===== src/rtl/song_recorder.sv =====
// Composer-mode sequencer driving the song RAM write port: clears the RAM on
// entry to composer mode, then records held notes as {end,note,duration} words.
module song_recorder #(
  parameter logic [1:0]  COMPOSE_STATE = 2'd2,
  parameter int          CLEAR_CYCLES  = 130,
  parameter logic [8:0]  MAX_DUR       = 9'd511,
  parameter logic [15:0] END_WORD      = 16'h803C
) (
  input  logic        clk,
  input  logic        reset,
  input  logic        beat,
  input  logic [1:0]  master_state,
  input  logic        record_button,
  input  logic [5:0]  note_in,
  output logic        clear_ram_pulse,
  output logic        write_enable,
  output logic [6:0]  write_address,
  output logic [15:0] write_payload,
  output logic        recording,
  output logic        ram_full
);

  typedef enum logic [2:0] {
    IDLE, CLEARING, ARMED, RECORD, FIN_NOTE, FIN_END, DONE
  } state_t;

  localparam logic [7:0] CLR_LAST  = 8'(CLEAR_CYCLES - 1);
  localparam logic [6:0] LAST_DATA = 7'd126;

  state_t      state, state_n;
  logic [1:0]  prev_master;
  logic [7:0]  clr_cnt, clr_cnt_n;
  logic [6:0]  addr, addr_n;
  logic [8:0]  dur, dur_n;
  logic [5:0]  cur_note, cur_note_n;
  logic        full_n, clr_n, we_n;
  logic [6:0]  wa_n;
  logic [15:0] wp_n;

  assign recording = (state == RECORD);

  always_ff @(posedge clk or negedge reset) begin
    if (!reset) begin
      state           <= IDLE;
      prev_master     <= 2'd0;
      clr_cnt         <= 8'd0;
      addr            <= 7'd0;
      dur             <= 9'd0;
      cur_note        <= 6'd0;
      ram_full        <= 1'b0;
      clear_ram_pulse <= 1'b0;
      write_enable    <= 1'b0;
      write_address   <= 7'd0;
      write_payload   <= 16'd0;
    end else begin
      state           <= state_n;
      prev_master     <= master_state;
      clr_cnt         <= clr_cnt_n;
      addr            <= addr_n;
      dur             <= dur_n;
      cur_note        <= cur_note_n;
      ram_full        <= full_n;
      clear_ram_pulse <= clr_n;
      write_enable    <= we_n;
      write_address   <= wa_n;
      write_payload   <= wp_n;
    end
  end

  always_comb begin
    state_n    = state;
    clr_cnt_n  = clr_cnt;
    addr_n     = addr;
    dur_n      = dur;
    cur_note_n = cur_note;
    full_n     = ram_full;
    clr_n      = 1'b0;
    we_n       = 1'b0;
    wa_n       = write_address;
    wp_n       = write_payload;

    // Leaving composer mode abandons whatever is in flight, including a pending note.
    if (state != IDLE && master_state != COMPOSE_STATE) begin
      state_n = IDLE;
    end else begin
      case (state)
        IDLE: begin
          if (master_state == COMPOSE_STATE && prev_master != COMPOSE_STATE) begin
            clr_n     = 1'b1;
            state_n   = CLEARING;
            clr_cnt_n = 8'd0;
            full_n    = 1'b0;
          end
        end
        CLEARING: begin
          clr_cnt_n = clr_cnt + 8'd1;
          if (clr_cnt == CLR_LAST) state_n = ARMED;
        end
        ARMED: begin
          if (record_button) begin
            state_n    = RECORD;
            addr_n     = 7'd0;
            dur_n      = 9'd0;
            full_n     = 1'b0;
            cur_note_n = note_in;
          end
        end
        RECORD: begin
          if (record_button) begin
            state_n = FIN_NOTE;
          end else if (beat) begin
            if (note_in == cur_note && dur < MAX_DUR) begin
              dur_n = dur + 9'd1;
            end else begin
              if (dur != 9'd0) begin
                we_n   = 1'b1;
                wa_n   = addr;
                wp_n   = {1'b0, cur_note, dur};
                addr_n = addr + 7'd1;
                // Address 127 belongs to the END word, so a full RAM stops recording.
                if (addr == LAST_DATA) begin
                  full_n  = 1'b1;
                  state_n = FIN_END;
                end
              end
              cur_note_n = note_in;
              dur_n      = 9'd1;
            end
          end
        end
        FIN_NOTE: begin
          if (dur != 9'd0 && addr <= LAST_DATA) begin
            we_n   = 1'b1;
            wa_n   = addr;
            wp_n   = {1'b0, cur_note, dur};
            addr_n = addr + 7'd1;
            if (addr == LAST_DATA) full_n = 1'b1;
          end
          state_n = FIN_END;
        end
        FIN_END: begin
          we_n    = 1'b1;
          wa_n    = addr;
          wp_n    = END_WORD;
          state_n = DONE;
        end
        DONE: begin
          if (record_button) begin
            clr_n     = 1'b1;
            state_n   = CLEARING;
            clr_cnt_n = 8'd0;
            full_n    = 1'b0;
          end
        end
        default: state_n = IDLE;
      endcase
    end
  end

endmodule

===== config.mk =====
export PLATFORM = ihp-sg13g2
export DESIGN_NAME = song_recorder
export DESIGN_NICKNAME = d
export VERILOG_FILES = /design/src/rtl/song_recorder.sv
export SDC_FILE = /design/constraint.sdc
export NUM_CORES = 1
export LEC_CHECK = 0
export BUFFER_PORTS_ARGS = -buffer_cell sg13g2_buf_2
export CAP_MARGIN = 5
export CORE_MARGIN = 18
export CORE_UTILIZATION = 40
export CTS_BUF_LIST = sg13g2_buf_16
export DETAILED_ROUTE_END_ITERATION = 10
export PLACE_DENSITY = 0.63
export SYNTH_ARGS = -nofsm -noshare
export SYNTH_HDL_FRONTEND = slang
export SYNTH_SLANG_ARGS = --single-unit

===== constraint.sdc =====
create_clock -name clk -period 1.75 [get_ports clk]
set_input_delay 0 -clock clk [delete_from_list [all_inputs] [get_ports clk]]
set_output_delay 0 -clock clk [all_outputs]
set_load 0.03 [all_outputs]

===== ihp-sg13g2_excerpts/config.mk =====
# Some lines of ihp-sg13g2/config.mk
# The design's config.mk overrides what is set with ?=.
export DONT_USE_CELLS += \
sg13g2_lgcp_1 \
sg13g2_sighold \
sg13g2_slgcp_1 \
sg13g2_dfrbp_2
export IO_PLACER_V ?= Metal2
export IO_PLACER_H ?= Metal3
export MIN_ROUTING_LAYER    ?= Metal2
export MAX_ROUTING_LAYER    ?= Metal5

===== ihp-sg13g2_excerpts/tech.lef =====
# Some lines of ihp-sg13g2/lef/sg13g2_tech.lef
LAYER Metal2
  TYPE ROUTING ;
  DIRECTION VERTICAL ;
  PITCH 0.48 ;
  WIDTH 0.20 ;
END Metal2
LAYER Metal3
  TYPE ROUTING ;
  DIRECTION HORIZONTAL ;
  PITCH 0.42 ;
  WIDTH 0.20 ;
END Metal3
LAYER Metal4
  TYPE ROUTING ;
  DIRECTION VERTICAL ;
  PITCH 0.48 ;
  WIDTH 0.20 ;
END Metal4
LAYER Metal5
  TYPE ROUTING ;
  DIRECTION HORIZONTAL ;
  PITCH 0.42 ;
  WIDTH 0.20 ;
END Metal5
# Some lines of ihp-sg13g2/lef/sg13g2_stdcell.lef
SITE CoreSite
  CLASS CORE ;
  SIZE 0.48 BY 3.78 ;
END CoreSite

===== ihp-sg13g2_excerpts/setRC.tcl =====
# Some lines of ihp-sg13g2/setRC.tcl
# kohm/um and pF/um, for estimates until the routed wires are extracted.
set_layer_rc -layer Metal2 -resistance 2.53519E-03 -capacitance 1.69121E-04
set_layer_rc -layer Metal3 -resistance 1.54329E-03 -capacitance 1.82832E-04
set_layer_rc -layer Metal4 -resistance 6.31424E-04 -capacitance 1.66454E-04
set_layer_rc -layer Metal5 -resistance 6.84051E-04 -capacitance 8.57431E-05
set_wire_rc -signal -resistance 2.07259E-03 -capacitance 1.73072E-04
set_wire_rc -clock -resistance 2.48603E-03 -capacitance 1.44812E-04

===== ihp-sg13g2_excerpts/cells.lib =====
/* Excerpt of the cell library that the flow read, with its values unchanged. It holds, for a
   selection of cell families, the type with the most instances after synthesis of run 1. Some cells
   of the worst setup path after synthesis of run 1 are included. Delay tables are given for some
   arcs of that path, cut to the rows and columns near its slews and loads. Where several tables fit
   an arc's edges, the slowest sets its delay; tables that set no delay on this path are left out.
   The other tables are samples, cut to their first index points. Everything else is left out. */
/* ihp-sg13g2/lib/sg13g2_stdcell_typ_1p20V_25C.lib */
library (sg13g2_stdcell_typ_1p20V_25C) {
  delay_model : table_lookup;
  capacitive_load_unit (1,pf);
  leakage_power_unit : "1pW";
  time_unit : "1ns";
  voltage_unit : "1V";
  input_threshold_pct_fall : 50;
  input_threshold_pct_rise : 50;
  nom_temperature : 25;
  nom_voltage : 1.2;
  output_threshold_pct_fall : 50;
  output_threshold_pct_rise : 50;
  slew_lower_threshold_pct_fall : 20;
  slew_lower_threshold_pct_rise : 20;
  slew_upper_threshold_pct_fall : 80;
  slew_upper_threshold_pct_rise : 80;
  operating_conditions (sg13g2_stdcell_typ_1p20V_25C) {
    process : 1;
    temperature : 25;
    voltage : 1.2;
  }
  lu_table_template (TIMING_DELAY_7x7ds1) {
    variable_1 : input_net_transition;
    variable_2 : total_output_net_capacitance;
  }
  power_lut_template (passive_POWER_7x1ds1) {
    variable_1 : input_transition_time;
  }
  cell (sg13g2_and3_2) {
    area : 12.7008;
    pin (X) {
      direction : "output";
      function : "(A*B*C)";
      max_capacitance : 0.6;
      timing () {
        related_pin : "A";
        timing_sense : positive_unate;
        timing_type : combinational;
        cell_fall (TIMING_DELAY_7x7ds1) {
          index_1 ("0.0966, 0.174, 0.3294");
          index_2 ("0.001, 0.0468");
          values ( \
            "0.112068, 0.178565", \
            "0.138853, 0.207876", \
            "0.178247, 0.252189" \
          );
        }
      }
    }
    pin (A) {
      direction : "input";
      capacitance : 0.00255446;
    }
    pin (B) {
      direction : "input";
      capacitance : 0.00252396;
    }
    pin (C) {
      direction : "input";
      capacitance : 0.00252784;
    }
  }
  cell (sg13g2_and4_1) {
    area : 14.5152;
    pin (X) {
      direction : "output";
      function : "(A*B*C*D)";
      max_capacitance : 0.3;
      timing () {
        related_pin : "B";
        timing_sense : positive_unate;
        timing_type : combinational;
        cell_rise (TIMING_DELAY_7x7ds1) {
          index_1 ("0.0186, 0.0966");
          index_2 ("0.001, 0.0234, 0.039");
          values ( \
            "0.127583, 0.210797, 0.255763", \
            "0.157046, 0.240545, 0.285983" \
          );
        }
      }
    }
    pin (A) {
      direction : "input";
      capacitance : 0.00236977;
    }
    pin (B) {
      direction : "input";
      capacitance : 0.00249579;
    }
    pin (C) {
      direction : "input";
      capacitance : 0.00249119;
    }
    pin (D) {
      direction : "input";
      capacitance : 0.00249915;
    }
  }
  cell (sg13g2_buf_16) {
    area : 45.36;
    pin (X) {
      direction : "output";
      function : "A";
      max_capacitance : 4.8;
      timing () {
        related_pin : "A";
        timing_sense : positive_unate;
        timing_type : combinational;
        cell_fall (TIMING_DELAY_7x7ds1) {
          index_1 ("0.0186, 0.0966");
          index_2 ("0.001, 0.3744, 0.624");
          values ( \
            "0.0631229, 0.12956, 0.165312", \
            "0.100157, 0.167888, 0.203552" \
          );
        }
      }
    }
    pin (A) {
      direction : "input";
      capacitance : 0.0170499;
    }
  }
  cell (sg13g2_buf_8) {
    area : 23.5872;
    pin (X) {
      direction : "output";
      function : "A";
      max_capacitance : 2.4;
      timing () {
        related_pin : "A";
        timing_sense : positive_unate;
        timing_type : combinational;
        cell_fall (TIMING_DELAY_7x7ds1) {
          index_1 ("0.0186, 0.0966");
          index_2 ("0.001, 0.1872");
          values ( \
            "0.0630408, 0.128584", \
            "0.100198, 0.166951" \
          );
        }
      }
    }
    pin (A) {
      direction : "input";
      capacitance : 0.00856578;
    }
  }
  cell (sg13g2_dfrbpq_1) {
    area : 48.9888;
    cell_leakage_power : 510.516;
    pin (Q) {
      direction : "output";
      function : "IQ";
      max_capacitance : 0.3;
      timing () {
        related_pin : "CLK";
        timing_sense : non_unate;
        timing_type : rising_edge;
        cell_rise (TIMING_DELAY_7x7ds1) {
          index_1 ("0.0186, 0.0966");
          index_2 ("0.001, 0.0234");
          values ( \
            "0.156312, 0.221556", \
            "0.193883, 0.259702" \
          );
        }
      }
    }
    pin (CLK) {
      direction : "input";
      capacitance : 0.00276968;
      internal_power () {
        rise_power (passive_POWER_7x1ds1) {
          index_1 ("0.0186, 0.0966");
          values ( \
            "0.0110468, 0.0106605" \
          );
        }
      }
    }
    pin (D) {
      direction : "input";
      capacitance : 0.00141962;
    }
    pin (RESET_B) {
      direction : "input";
      capacitance : 0.00508666;
    }
    ff (IQ,IQN) {
      clear : "RESET_B'";
      clocked_on : "CLK";
      next_state : "D";
    }
  }
  cell (sg13g2_mux2_1) {
    area : 18.144;
    pin (X) {
      direction : "output";
      function : "(!S*A0)+(S*A1)";
      max_capacitance : 0.3;
      timing () {
        related_pin : "S";
        timing_sense : negative_unate;
        timing_type : combinational;
        when : "(A0 * !A1)";
        cell_rise (TIMING_DELAY_7x7ds1) {
          index_1 ("0.0186, 0.0966, 0.174");
          index_2 ("0.001, 0.0234");
          values ( \
            "0.115562, 0.184804", \
            "0.148863, 0.218209", \
            "0.169573, 0.238893" \
          );
        }
      }
    }
    pin (A0) {
      direction : "input";
      capacitance : 0.00278055;
    }
    pin (A1) {
      direction : "input";
      capacitance : 0.00288461;
    }
    pin (S) {
      direction : "input";
      capacitance : 0.00505031;
    }
  }
  cell (sg13g2_nand2_1) {
    area : 7.2576;
    cell_leakage_power : 81.2456;
    pin (Y) {
      direction : "output";
      function : "!(A*B)";
      max_capacitance : 0.3;
    }
    pin (A) {
      direction : "input";
      capacitance : 0.00288593;
    }
    pin (B) {
      direction : "input";
      capacitance : 0.00297812;
    }
  }
  cell (sg13g2_nand3b_1) {
    area : 12.7008;
    pin (Y) {
      direction : "output";
      function : "!(!A_N*B*C)";
      max_capacitance : 0.3;
      timing () {
        related_pin : "A_N";
        timing_sense : positive_unate;
        timing_type : combinational;
        cell_fall (TIMING_DELAY_7x7ds1) {
          index_1 ("0.0186, 0.0966, 0.174");
          index_2 ("0.001, 0.0234");
          values ( \
            "0.0761481, 0.214057", \
            "0.107709, 0.245637", \
            "0.127132, 0.265134" \
          );
        }
      }
    }
    pin (A_N) {
      direction : "input";
      capacitance : 0.00222256;
    }
    pin (B) {
      direction : "input";
      capacitance : 0.00297309;
    }
    pin (C) {
      direction : "input";
      capacitance : 0.00298984;
    }
  }
  cell (sg13g2_nor2_1) {
    area : 7.2576;
    cell_leakage_power : 82.9235;
    pin (Y) {
      direction : "output";
      function : "!(A+B)";
      max_capacitance : 0.3;
    }
    pin (A) {
      direction : "input";
      capacitance : 0.00304068;
    }
    pin (B) {
      direction : "input";
      capacitance : 0.00291906;
    }
  }
  cell (sg13g2_o21ai_1) {
    area : 9.072;
    cell_leakage_power : 126.64;
    pin (Y) {
      direction : "output";
      function : "!((A1+A2)*B1)";
      max_capacitance : 0.3;
    }
    pin (A1) {
      direction : "input";
      capacitance : 0.00337155;
    }
    pin (A2) {
      direction : "input";
      capacitance : 0.0033406;
    }
    pin (B1) {
      direction : "input";
      capacitance : 0.00320963;
    }
  }
}

### After elaboration in Yosys (flattened, before gate mapping)

Cells that the tools add are included.

| word-level totals | value |
|---|---|
| register bits after elaboration | 61 |
| bits in latches | 0 |
| memory bits (writable) | 0 |
| memory bits (read-only) | 0 |
| input bits | 12 |
| memories | 0 |

| operators by class | value |
|---|---|
| add/sub/neg operators | 3 |
| $mul | 0 |
| div/mod/pow operators | 0 |
| magnitude comparators | 2 |
| eq/ne operators | 29 |
| shift operators | 0 |
| mux-type cells | 63 |
| bitwise logic cells | 1 |
| reduce and logical (&&, ||, !) cells | 20 |

Operator list:

| cell | number |
|---|---|
| $mux W16 | 5 |
| $mux W7 | 11 |
| $pmux W16 S3 | 1 |
| $pmux W7 S3 | 2 |
| $mux W9 | 4 |
| $mux W3 | 10 |
| $mux W6 | 4 |
| $pmux W8 S3 | 1 |
| $pmux W3 S7 | 1 |
| $ne A2 B2 Y1 const B | 9 |
| $pmux W9 S2 | 1 |
| $mux W1 | 17 |
| $mux W8 | 2 |
| $reduce_and A8 Y1 | 2 |
| $ne A3 B3 Y1 const B | 4 |
| $pmux W6 S2 | 1 |
| $reduce_bool A3 Y1 | 4 |
| $add A9 B1 Y9 const B | 1 |
| $eq A3 B3 Y1 const B | 3 |
| $lt A9 B9 Y1 const B | 1 |
| $reduce_and A9 Y1 | 1 |
| $reduce_bool A9 Y1 | 1 |
| $add A8 B1 Y8 const B | 1 |
| $eq A8 B8 Y1 const B | 1 |
| other kinds (24) | 30 |

### Depth between registers and ports, before layout

Gate-level depths: netlist of run 1.

| logic depth | value |
|---|---|
| depth in word-level cells | 8 |
| mapped depth | 9 |

### Worst setup path after synthesis of run 1

Ideal clock, no wire load.

| path | value |
|---|---|
| path type | register to register |
| from | register dur[6] |
| to | register write_address[2] |
| arrival time | 1157 ps |
| required time | 1631 ps |
| slack | 474 ps |
| cell stages (with the launch flop) | 9 |
| path buffers | 2 |
| period minus slack after synthesis | 1276 ps |
| path through | dfrbpq_1 -> and4_1 -> nand4_1 -> and3_2 -> nand3b_1 -> and2_1 -> buf_8 -> buf_16 -> mux2_1 |

| between the ends | value |
|---|---|
| longest elaborated chain between the ends | 4 |
| elaborated cells on any way between the ends | 8 |
| classes of those cells | order compare: 1; eq/ne: 3; reduce/logical: 4 |

Ends and longest elaborated chain:

| what | RTL line | text |
|---|---|---|
| start, declared | 34 | `logic [8:0] dur, dur_n;` |
| start signal, assigned | 60 | `dur <= dur_n;` |
| $lt A9 B9 Y1 or $reduce_bool A9 Y1 (tied branches) | 112, 115, 132 |  |
| $logic_and A1 B1 Y1, on equally long branches | 112, 132 |  |
| $ne A2 B2 Y1 (no line) | n/a |  |
| $reduce_and A7 Y1 (no line) (*) | n/a |  |
| end signal, assigned | 65 | `write_address <= wa_n;` |
| end, declared | 17 | `output logic [6:0] write_address,` |

Mark *: on every way between the ends. The rest lies on a longest branch, timed or not.
A chain may end at the register's enable or synchronous reset.

### Worst setup path after layout of run 1

| path | value |
|---|---|
| from | input note_in[0] |
| to | register write_address[1] |

| between the ends | value |
|---|---|
| longest elaborated chain between the ends | 4 |

Ends and longest elaborated chain:

| what | RTL line | text |
|---|---|---|
| start, declared | 14 | `input logic [5:0] note_in,` |
| $eq A6 B6 Y1 | 112 | `if (note_in == cur_note && dur < MAX_DUR) begin` |
| $logic_and A1 B1 Y1 | 112 |  |
| $ne A2 B2 Y1 (no line) | n/a |  |
| $reduce_and A7 Y1 (no line) | n/a |  |

No other way between the ends.

### The excerpt's cells in the synthesized netlist of run 1

Cells by type:

| cell | number | total area (um^2) |
|---|---|---|
| dfrbpq_1 | 61 | 2988.3 |
| o21ai_1 | 33 | 299.4 |
| nor2_1 | 25 | 181.4 |
| nand2_1 | 19 | 137.9 |
| mux2_1 | 11 | 199.6 |
| nand3b_1 | 6 | 76.2 |
| and4_1 | 5 | 72.6 |
| buf_8 | 4 | 94.3 |
| buf_16 | 1 | 45.4 |
| and3_2 | 1 | 12.7 |
| other types (25) | 146 | 1493.0 |
| all cells | 312 | 5600.8 |

### Cell delays on the worst setup path before layout of run 1

Ideal clock, no wire load.

| start of the path | value |
|---|---|
| path type | register to register |
| clock arrival at the launching flip-flop | 0.0000 ns |

Arc by arc:

| cell | arc | edge in and out | input transition (ns) | load capacitance (pF) | arc delay (ns) |
|---|---|---|---|---|---|
| dfrbpq_1 | CLK -> Q | rise -> rise | 0.0000 | 0.0201 | 0.2029 |
| and4_1 | B -> X | rise -> rise | 0.0905 | 0.0031 | 0.1626 |
| nand4_1 | D -> Y | rise -> fall | 0.0402 | 0.0084 | 0.1491 |
| and3_2 | A -> X | fall -> fall | 0.1306 | 0.0174 | 0.1480 |
| nand3b_1 | A_N -> Y | fall -> fall | 0.0450 | 0.0050 | 0.1116 |
| and2_1 | A -> X | fall -> fall | 0.0821 | 0.0084 | 0.1026 |
| buf_8 | A -> X | fall -> fall | 0.0380 | 0.0402 | 0.0861 |
| buf_16 | A -> X | fall -> fall | 0.0311 | 0.0366 | 0.0754 |
| mux2_1 | S -> X | fall -> rise | 0.0232 | 0.0014 | 0.1188 |

| at the end point | value |
|---|---|
| arrival time | 1.1570 ns |
| required time | 1.6306 ns |
| slack | 0.4735 ns |

==> metrics.md, run 1 <==
| Metric | Value |
|---|---|
| CTS Buf Count | `17` |
| Top sig layer | `Metal4` |
| Routability Congestion | `0.4610` |
| Number of port buffers | `38` |
| # DRC | `0` |
| Type of the worst min-delay path | `in2reg` |
| DR WL Metal4 | `88 µm` |
| Final period util | `92.75%` |
| Initial antenna violation count | `0` |
| Vias | `roughly 2400` |
| CP Launch Type | `input pin` |
| Fin area | `approximately 7000 µm²` |
| First DRT Iteration DRCs | `124` |
| Rows | `31` |
| Switching Power | `594.0 µW` |
| Violated checks | `max-fanout violations` |
| Fin Clk Skew | `0.004948 ns` |
| Final Non-Filler Cells | `390` |
| Slew @ Worst Pin | `0.3209 ns` |
| Sink Count | `61` |
| Wire length per cell | `25.24 µm` |
| Core area | `13840 µm²` |
| Synth top area cells | `dfrbpq_1 53%, o21ai_1 5.3%, mux2_1 3.6%, nor2_1 3.2%, a21o_1 2.9%` |
| Sw Ratio | `15.06%` |
| Sequential share of the synthesized area | `approximately 53%` |
| Post-Syn Area | `between 5000 and 6000 µm²` |
| Die X-Extent | `~150 µm` |
| Storage cell area | `2988 µm²` |
| CP peak stage delay | `0.37 ns` |
| Seq pwr share | `48.7%` |
| Placed insts | `362` |
| Reg2Reg Depth | `7` |
| Final Hold Vio Count | `0` |
| Multi-input gate area | `2301 µm²` |
| Worst endpoint data arrival time | `~1.7 ns` |
| Gr usage total | `5.936%` |
| Status | `complete, but fails checks` |
| Antenna cells | `0` |
| ANT nets after route | `0` |
| Synth cell types | `35` |
| CTS Root Cell | `buf_16` |
| Share of layout cells above drive strength 1 | `between 10% and 20%` |
| Max-Cap Viols | `0` |
| CTS tree | `done` |
| CP max FO | `7` |
| Clk network pwr share | `48.6%` |
| Gate Count Post-Synth | `312` |
| Cell taking the most area after synthesis | `dfrbpq_1` |
| Primary FF master, synth | `dfrbpq_1` |
| Clock slew at reported path FFs | `0.02 ns` |
| Starting Density | `40.48%` |
| Post-route setup TNS | `0 ns` |
| Worst skew pair latency | `0.21 ns` |
| Setup Fix Bufs, Post-CTS | `0` |
| Largest net degree at the start of global routing | `17` |
| Slowest CP cell | `dlygate4sd3_1` |
| Leakage | `484.9 nW` |
| Mapped Nets | `roughly 320` |
| Internal Power | `3.351 mW` |
| Chip height | `154.3 µm` |
| Via/cell ratio | `6.279` |
| Combinational share of power | `2.7%` |
| Io pins | `39` |
| Final-report setup violation count | `0` |
| Final nets | `401` |
| Pre-antenna DRT Iters | `4` |
| Fmax | `616.1 MHz` |
| Avg Inst Size Synth | `17.95 µm²` |
| CP Data Required Time | `1.84 ns` |
| GR Overflow Total | `0` |
| Max-fanout violation count | `1` |
| Hold path cells | `2` |
| Seq cells post-synth | `61` |
| Number of global-route vias before repair | `2538` |
| Crit end category | `flip-flop` |
| Final Critical Period | `between 1.5 and 2 ns` |
| DR WL Metal3 | `4062 µm` |
| Power Density | `577.7 nW/µm²` |
| Longest Clk Path Bufs | `2` |
| Tap cells | `0` |
| Crit-path cells | `dlygate4sd3_1, buf_2, xor2_1, nor4_2, and3_2, nand3b_1, and2_1, buf_1, mux2_2` |
| Slew Limit Fails | `0` |
| Placed instance area | `roughly 5900 µm²` |
| VDD IR-drop max | `10610 µV` |
| Fillers | `794` |
| Metal2 wire length | `between 5000 and 6000 µm` |
| Setup CP Type | `in2reg` |
| RSZ-0062 raised after global routing | `false` |
| PostCTS Resize Cnt | `0` |
| Layout area overhead | `21.93%` |
| Ys Warns | `1` |
| CTS H-tree lvls | `4` |
| Dpl hpwl | `about 7200 µm` |
| Final wirelength | `9845 µm` |
| Yosys top cell area share | `53.36%` |
| First-pass GRT wire length | `16050 µm` |
| Max-slew headroom | `between 80% and 90%` |
| Die area | `approximately 24000 µm²` |
synth_stat cells, drive strengths merged (8+ instances only):
library cell	count
nand2	19
dfrbpq	61
a21oi	15
nor3	11
xor2	9
o21ai	33
nand4	8
nor2	25
mux2	14
nand3	11
and2	18
a21o	13
nand2b	9
inv	17
buf	13
metrics by stage:
stage,setup WS (ns),hold WS (ns),power [mW],util [%]
6_report,0.1268,0.01674,3.945,49.36
4_1_cts,0.1568,0.007567,3.965,49.36
3_3_place_gp,0.2066,0.1025,2.028,42.72
5_1_grt,0.02007,0.01969,4.033,49.36
2_1_floorplan,0.4735,0.03223,1.982,-
3_5_place_dp,0.1724,0.1050,2.031,42.72
final timing paths:
path / from / endpoint / slack [ns]
setup / recovery: note_in[0] / write_address[1] / 0.13
min in group asynchronous: reset / write_address[3] / 0.35
hold / removal: note_in[3] / cur_note[3] / 0.02
max in group asynchronous: reset / cur_note[5] / 0.83
hold reg to reg: ram_full / ram_full / 0.30
setup reg to reg: addr[4] / write_address[1] / 0.15
cell families after synthesis:
logic type             share of synthesized area (%)
AO/OA/AOI/OAI                                  12.44
multiplexers                                   4.633
buffers and inverters                          5.572
AND/OR/NAND/NOR                                20.64
flip-flops                                     53.36
XOR/XNOR                                       3.369
layer usage:
| metal | global-route usage [%] | up-vias |
|---|---|---|
| Metal1 | - | 1291 |
| Metal2 | 15.90 | 1125 |
| Metal3 | 8.715 | 33 |
| Metal4 | 0 | 0 |
| Metal5 | 0 | - |
area by class of cell:
class / instances / share of cell area, %
multi-input cells: 221 / 33.69
repair buffers: 71 / 9.644
clock buffers: 17 / 11.29
clock inverters: 3 / 0.2391
inverters: 17 / 1.382
flip-flops and latches: 61 / 43.76
sequential cells by signal, indices dropped and copies added, names as in the netlist:
name / cells
addr: 7
cur_note: 6
state: 3
write_payload: 16
write_address: 7
write_enable: 1
clear_ram_pulse: 1
clr_cnt: 8
dur: 9
prev_master: 2
ram_full: 1
timing repair:
action                     4_1_cts  5_1_grt
hold buffers                     8        0
hold endpoints to repair         9        0
setup endpoints to repair        0        0
placed cells by master, fill, tap and decap left out, types with 13 or more instances in the layout:
cell	synthesis	layout
a21o_1	13	13
dfrbpq_1	61	61
nor2_1	25	25
buf_2	3	39
o21ai_1	33	33
inv_1	16	19
nand2_1	19	19
a21oi_1	14	14
buf_1	3	24
buf_16	1	17
and2_1	17	17
power by group through the flow:
stage / Combinational [mW] / Sequential [mW] / Clock [mW]
6_report: 0.107 / 1.92 / 1.92
5_1_grt: 0.120 / 1.92 / 1.99
3_5_place_dp: 0.0953 / 1.94 / 0
3_3_place_gp: 0.0939 / 1.93 / 0
2_1_floorplan: 0.0504 / 1.93 / 0
4_1_cts: 0.107 / 1.92 / 1.94
worst max-delay path, delay by kind of cell:
| family | cells | cell delay, ns |
|---|---|---|
| xor+xnor | 1 | 0.11 |
| buf+inv | 3 | 0.66 |
| simple gates | 4 | 0.73 |
| mux | 1 | 0.21 |
No activity file was read; power rests on OpenSTA's default activity.
==> run 2, diff against run 1 <==
--- a/config.mk
+++ b/config.mk
@@ -7,11 +7,13 @@
 export LEC_CHECK = 0
 export BUFFER_PORTS_ARGS = -buffer_cell sg13g2_buf_2
 export CAP_MARGIN = 5
+export CORE_ASPECT_RATIO = 0.75
 export CORE_MARGIN = 18
 export CORE_UTILIZATION = 40
 export CTS_BUF_LIST = sg13g2_buf_16
 export DETAILED_ROUTE_END_ITERATION = 10
 export PLACE_DENSITY = 0.63
+export REMOVE_ABC_BUFFERS = 1
 export SYNTH_ARGS = -nofsm -noshare
 export SYNTH_HDL_FRONTEND = slang
 export SYNTH_SLANG_ARGS = --single-unit
==> metrics.md, run 2 (synthesis gave the netlist of run 1 again) <==
| Metric | Value |
|---|---|
| Routability Congestion | `0.4717` |
| Gr usage total | `5.642%` |
| Worst endpoint data arrival time | `1.66 ns` |
| Starting Density | `41.81%` |
| First DRT Iteration DRCs | `100` |
| CTS H-tree lvls | `4` |
| Worst skew pair latency | `0.21 ns` |
| Post-route setup TNS | `0 ns` |
| Metal3 GRT Util | `under 10%` |
| Chip height | `138.5 µm` |
| Routing usage on Metal2 | `13.68%` |
| Slowest CP cell | `nor4_1` |
| Metal2 wire length | `5002 µm` |
| Slew @ Worst Pin | `between 0.4 and 0.5 ns` |
| Rows | `26` |
| Crit end category | `flip-flop` |
| Antenna cells | `0` |
| Final Critical Period | `roughly 1.6 ns` |
| Number of port buffers | `38` |
| Largest net degree at the start of global routing | `17` |
| Final wirelength | `9400 µm` |
| PostCTS Resize Cnt | `0` |
| Largest register FFs | `16` |
| RSZ-0062 raised after global routing | `false` |
| PnR worst setup slack | `0.1818 ns` |
| CP max FO | `8` |
| Wire length per cell | `24.23 µm` |
| Fmax | `637.7 MHz` |
| Layout area overhead | `21.74%` |
| CTS tree | `done` |
| Max-Cap Viols | `0` |
| Gr busiest metal | `Metal2` |
| Tap cells | `0` |
| CP peak stage delay | `0.25 ns` |
| DR WL Metal4 | `170 µm` |
| Die X-Extent | `~170 µm` |
| # DRC | `0` |
| Pre-antenna DRT Iters | `4` |
| Via/cell ratio | `6.253` |
| Final period util | `about nine tenths` |
| Largest regs | `write_payload (16), dur (9), clr_cnt (8)` |
| Commonest non-fill, non-tap cells in the layout | `61 x dfrbpq_1, 41 x buf_2, 33 x o21ai_1` |
| Status | `complete, but fails checks` |
| First-pass GRT wire length | `about 15000 µm` |
| Fin Clk Skew | `0.004758 ns` |
| Biggest register | `write_payload` |
| VDD IR-drop max | `about 3500 µV` |
| CTS Root Cell | `buf_16` |
| CP Data Required Time | `1.84 ns` |
| Type of the worst min-delay path | `in2async` |
| Slew Limit Fails | `0` |
| Initial antenna violation count | `0` |
| Placed insts | `360` |
| GR Overflow Total | `0` |
| Core area | `13400 µm²` |
| Dpl hpwl | `6980 µm` |
| Power Density | `slightly below 600 nW/µm²` |
| Number of global-route vias before repair | `2440` |
| Crit-path cells | `nand4_1, nor4_1, nor2_1, nand2_1, and2_1, buf_2, mux2_2` |
| Final nets | `399` |
| Final Hold Vio Count | `0` |
| Setup CP Type | `reg2reg` |
| Violated checks | `max-fanout violations` |
| ANT nets after route | `0` |
| WHS | `0.05193 ns` |
| Sink Count | `61` |
| Cts hold-fix bufs | `8` |
| GRT Metal4 Usage | `0%` |
| Share of layout cells above drive strength 1 | `17.27%` |
| CTS Buf Count | `17` |
| Io pins | `39` |
| DR WL Metal3 | `4227 µm` |
| Clock slew at reported path FFs | `0.02 ns` |
| Die area | `23910 µm²` |
| Longest Clk Path Bufs | `2` |
| Commonest non-fill, non-tap cell in the layout | `dfrbpq_1` |
| Max-fanout violation count | `1` |
| Final Non-Filler Cells | `388` |
| Setup Fix Bufs, Post-CTS | `0` |
| Vias | `2426` |
| Max-slew headroom | `a little over four fifths` |
| Final-report setup violation count | `0` |
| CP Launch Type | `flip-flop` |
| Leakage | `about 460 nW` |
| Dpl ws | `0.1936 ns` |
run 2: path summary, 6_finish.rpt:
path                                    end  cells past startpoint  slack [ns]     startpoint
setup reg to reg           write_address[0]                      7        0.18        addr[2]
hold reg to reg                    ram_full                      2        0.28       ram_full
min in group clk                   state[2]                      3        0.09  record_button
hold / removal                       dur[4]                      1        0.05          reset
setup / recovery           write_address[0]                      7        0.18        addr[2]
max in group asynchronous           addr[4]                      4        1.14          reset
run 2: metrics by stage:
stage          cell area, µm²  power [mW]  util, %
6_report                 6819       3.933    50.89
4_1_cts                  6819       3.953    50.89
3_5_place_dp             5900       2.030    44.04
5_1_grt                  6819       4.024    50.89
3_3_place_gp             5900       2.028    44.04
2_1_floorplan            5383       1.980        -
run 2: routing by layer:
layer	part of all wire (%)	vias up
Metal2	53	1102
Metal3	45	39
Metal4	1.8	0
Metal5	0	-
Metal1	-	1285
run 2: power breakdown:
part | internal, mW | switching [mW]
combinational | 0.0462 | 0.0595
sequential | 1.90 | 0.0203
clock | 1.40 | 0.502
run 2: final cells by class:
| type | instances | area [µm²] |
|---|---|---|
| clock buffers | 17 | 771.1 |
| multi-input cells | 221 | 2301 |
| clock inverters | 3 | 16.33 |
| flip-flops and latches | 61 | 2988 |
| fillers | 745 | 6579 |
| inverters | 17 | 94.35 |
| repair buffers | 69 | 647.7 |
run 2: worst max-delay path, delay by kind of cell, from the launching register on:
kind | cells | cell delay (ns)
DFF | 1 | 0.24
and+or+nand+nor | 5 | 0.84
buffers and inverters | 1 | 0.18
muxes | 1 | 0.20
==> run 3, diff against run 2 <==
--- a/config.mk
+++ b/config.mk
@@ -10,9 +10,8 @@
 export CORE_ASPECT_RATIO = 0.75
 export CORE_MARGIN = 18
 export CORE_UTILIZATION = 40
-export CTS_BUF_LIST = sg13g2_buf_16
+export CTS_BUF_LIST = sg13g2_buf_2 sg13g2_buf_4 sg13g2_buf_8
 export DETAILED_ROUTE_END_ITERATION = 10
-export PLACE_DENSITY = 0.63
 export REMOVE_ABC_BUFFERS = 1
 export SYNTH_ARGS = -nofsm -noshare
 export SYNTH_HDL_FRONTEND = slang
==> constraint.sdc (replaced) <==
create_clock -name clk -period 1.5 [get_ports clk]
set_input_delay 0 -clock clk [delete_from_list [all_inputs] [get_ports clk]]
set_output_delay 0 -clock clk [all_outputs]
set_load 0.03 [all_outputs]
==> metrics.md, run 3 (synthesis gave the netlist of run 1 again) <==
| Metric | Value |
|---|---|
| Number of global-route vias before repair | `about 2600` |
| Tap cells | `0` |
| Commonest non-fill, non-tap cell in the layout | `dfrbpq_1` |
| CP peak stage delay | `0.24 ns` |
| Wire length per cell | `23.97 µm` |
| Crit-path cells | `and4_1, nand4_1, and3_2, nand3b_1, and2_1, buf_2, a21o_1` |
| Combinational share of power | `3.6%` |
| Biggest register | `write_payload` |
| Antenna cells | `0` |
| Final Hold Vio Count | `0` |
| CTS Buf Count | `17` |
| Clk network pwr share | `34.7%` |
| Final period util | `around nine tenths` |
| Final Critical Period | `about 1.4 ns` |
| CTS H-tree lvls | `4` |
| First-pass GRT wire length | `16080 µm` |
| Crit end category | `flip-flop` |
| Status | `complete, but fails checks` |
| Seq pwr share | `61.7%` |
| Violated checks | `max-fanout violations` |
| Die X-Extent | `~170 µm` |
| CP top delay family | `simple AND/OR/NAND/NOR gates` |
| Worst skew pair latency | `0.33 ns` |
| Io pins | `39` |
| Fillers | `762` |
| Switching Power | `548.8 µW` |
| Type of the worst min-delay path | `in2reg` |
| ANT nets after route | `0` |
| Dpl hpwl | `roughly 7400 µm` |
| Post-route setup TNS | `0 ns` |
| Placed instance area | `about 6000 µm²` |
| Clock slew at reported path FFs | `0.03 ns` |
| Internal Power | `3.081 mW` |
| Commonest non-fill, non-tap cells in the layout | `59 x dfrbpq_1, 42 x buf_2, 35 x buf_1` |
| Rows | `26` |
| Max-fanout violation count | `1` |
| Worst endpoint data arrival time | `1.58 ns` |
| Routability Congestion | `0.4804` |
| Die area | `23910 µm²` |
| Largest regs | `write_payload (16), dur (9), clr_cnt (8)` |
| Sw Ratio | `15.12%` |
| CTS Root Cell | `buf_4` |
| Multi-input gate area | `about 2300 µm²` |
| Number of port buffers | `38` |
| Leakage | `462.3 nW` |
| Via/cell ratio | `6.179` |
| Final wirelength | `9779 µm` |
| Fmax | `731.8 MHz` |
| Largest register FFs | `16` |
| CP max FO | `8` |
| Core area | `about 13000 µm²` |
| GR Overflow Total | `0` |
| CTS tree | `done` |
| Max-Cap Viols | `0` |
| # DRC | `0` |
| Share of layout cells above drive strength 1 | `about 18%` |
| Chip height | `138.5 µm` |
| Fin Clk Skew | `0.003422 ns` |
| Layout area overhead | `18.69%` |
| Starting Density | `41.81%` |
| Largest net degree at the start of global routing | `17` |
| Power Density | `546.1 nW/µm²` |
| Placed insts | `371` |
| Final nets | `419` |
| Pre-antenna DRT Iters | `4` |
| Longest Clk Path Bufs | `2` |
| VDD IR-drop max | `6073 µV` |
| First DRT Iteration DRCs | `150` |
| Final-report setup violation count | `0` |
| Slew @ Worst Pin | `0.3071 ns` |
| Vias | `2521` |
| Initial antenna violation count | `0` |
| Fin area | `6648 µm²` |
| Max-slew headroom | `87.75%` |
| Sink Count | `just over 60` |
| Storage cell area | `2992 µm²` |
| CP Launch Type | `flip-flop` |
| Slew Limit Fails | `0` |
| Final Non-Filler Cells | `408` |
| WHS | `0.1453 ns` |
| CP Data Required Time | `roughly 1.7 ns` |
| Gr usage total | `5.928%` |
| Slowest CP cell | `dfrbpq_1` |
| Buf+Inv Stages, Crit Path | `1` |
| Setup CP Type | `reg2reg` |
==> run 3: cell types whose count changed in the layout (fill, tap and decap cells not counted), sizes merged <==
| cell | before | now |
|---|---|---|
| buf | 78 | 95 |
| dlygate4sd3 | 8 | 11 |
==> run 3: through the flow <==
step	util (%)	power (mW)	setup WS [ns]
6_report	49.62	3.630	0.1334
3_3_place_gp	44.62	2.367	0.1160
5_1_grt	49.62	3.756	-0.005826
2_1_floorplan	-	2.310	0.02506
4_1_cts	49.01	3.655	0.003364
3_5_place_dp	44.62	2.371	0.01854
==> run 3: path summary, 6_finish.rpt <==
check	start	endpoint	slack, ns	cells after the start
worst max-delay path	dur[7]	write_payload[1]	0.13	7
worst min-delay path	master_state[1]	prev_master[1]	0.15	2
worst max register to register	dur[7]	write_payload[1]	0.13	7
worst min register to register	ram_full	ram_full	0.30	2
max in group asynchronous	reset	write_address[1]	0.76	4
min in group asynchronous	reset	write_payload[7]	0.24	2
==> run 3: cell type report <==
cell class	count	area share, %
inverter	17	1.419
sequential	61	45.01
clock inverter	3	0.2456
timing repair buffer	89	12.47
multi-input combinational	221	34.96
clock buffer	17	5.895
==> run 3: per-layer routing <==
metal / vias up / GRT usage, % / routed length (µm)
Metal1: 1325 / - / -
Metal2: 1144 / 13.84 / 5072
Metal3: 52 / 10.18 / 4504
Metal4: 0 / 0 / 203
Metal5: - / 0 / 0
==> run 3: power groups by stage <==
stage                     Combinational (mW)  Sequential [mW]  Clock, mW
after global routing                   0.146             2.24       1.37
after floorplan                       0.0538             2.26          0
after CTS                              0.131             2.24       1.29
after global placement                 0.111             2.26          0
after detailed placement               0.113             2.26          0
final                                  0.131             2.24       1.26
==> run 3: repair_timing <==
item	CTS	global route
hold buffers	11	0
setup buffers	0	6
hold endpoints to repair	16	0
endpoints found under the setup margin	0	27
resized for setup	0	9
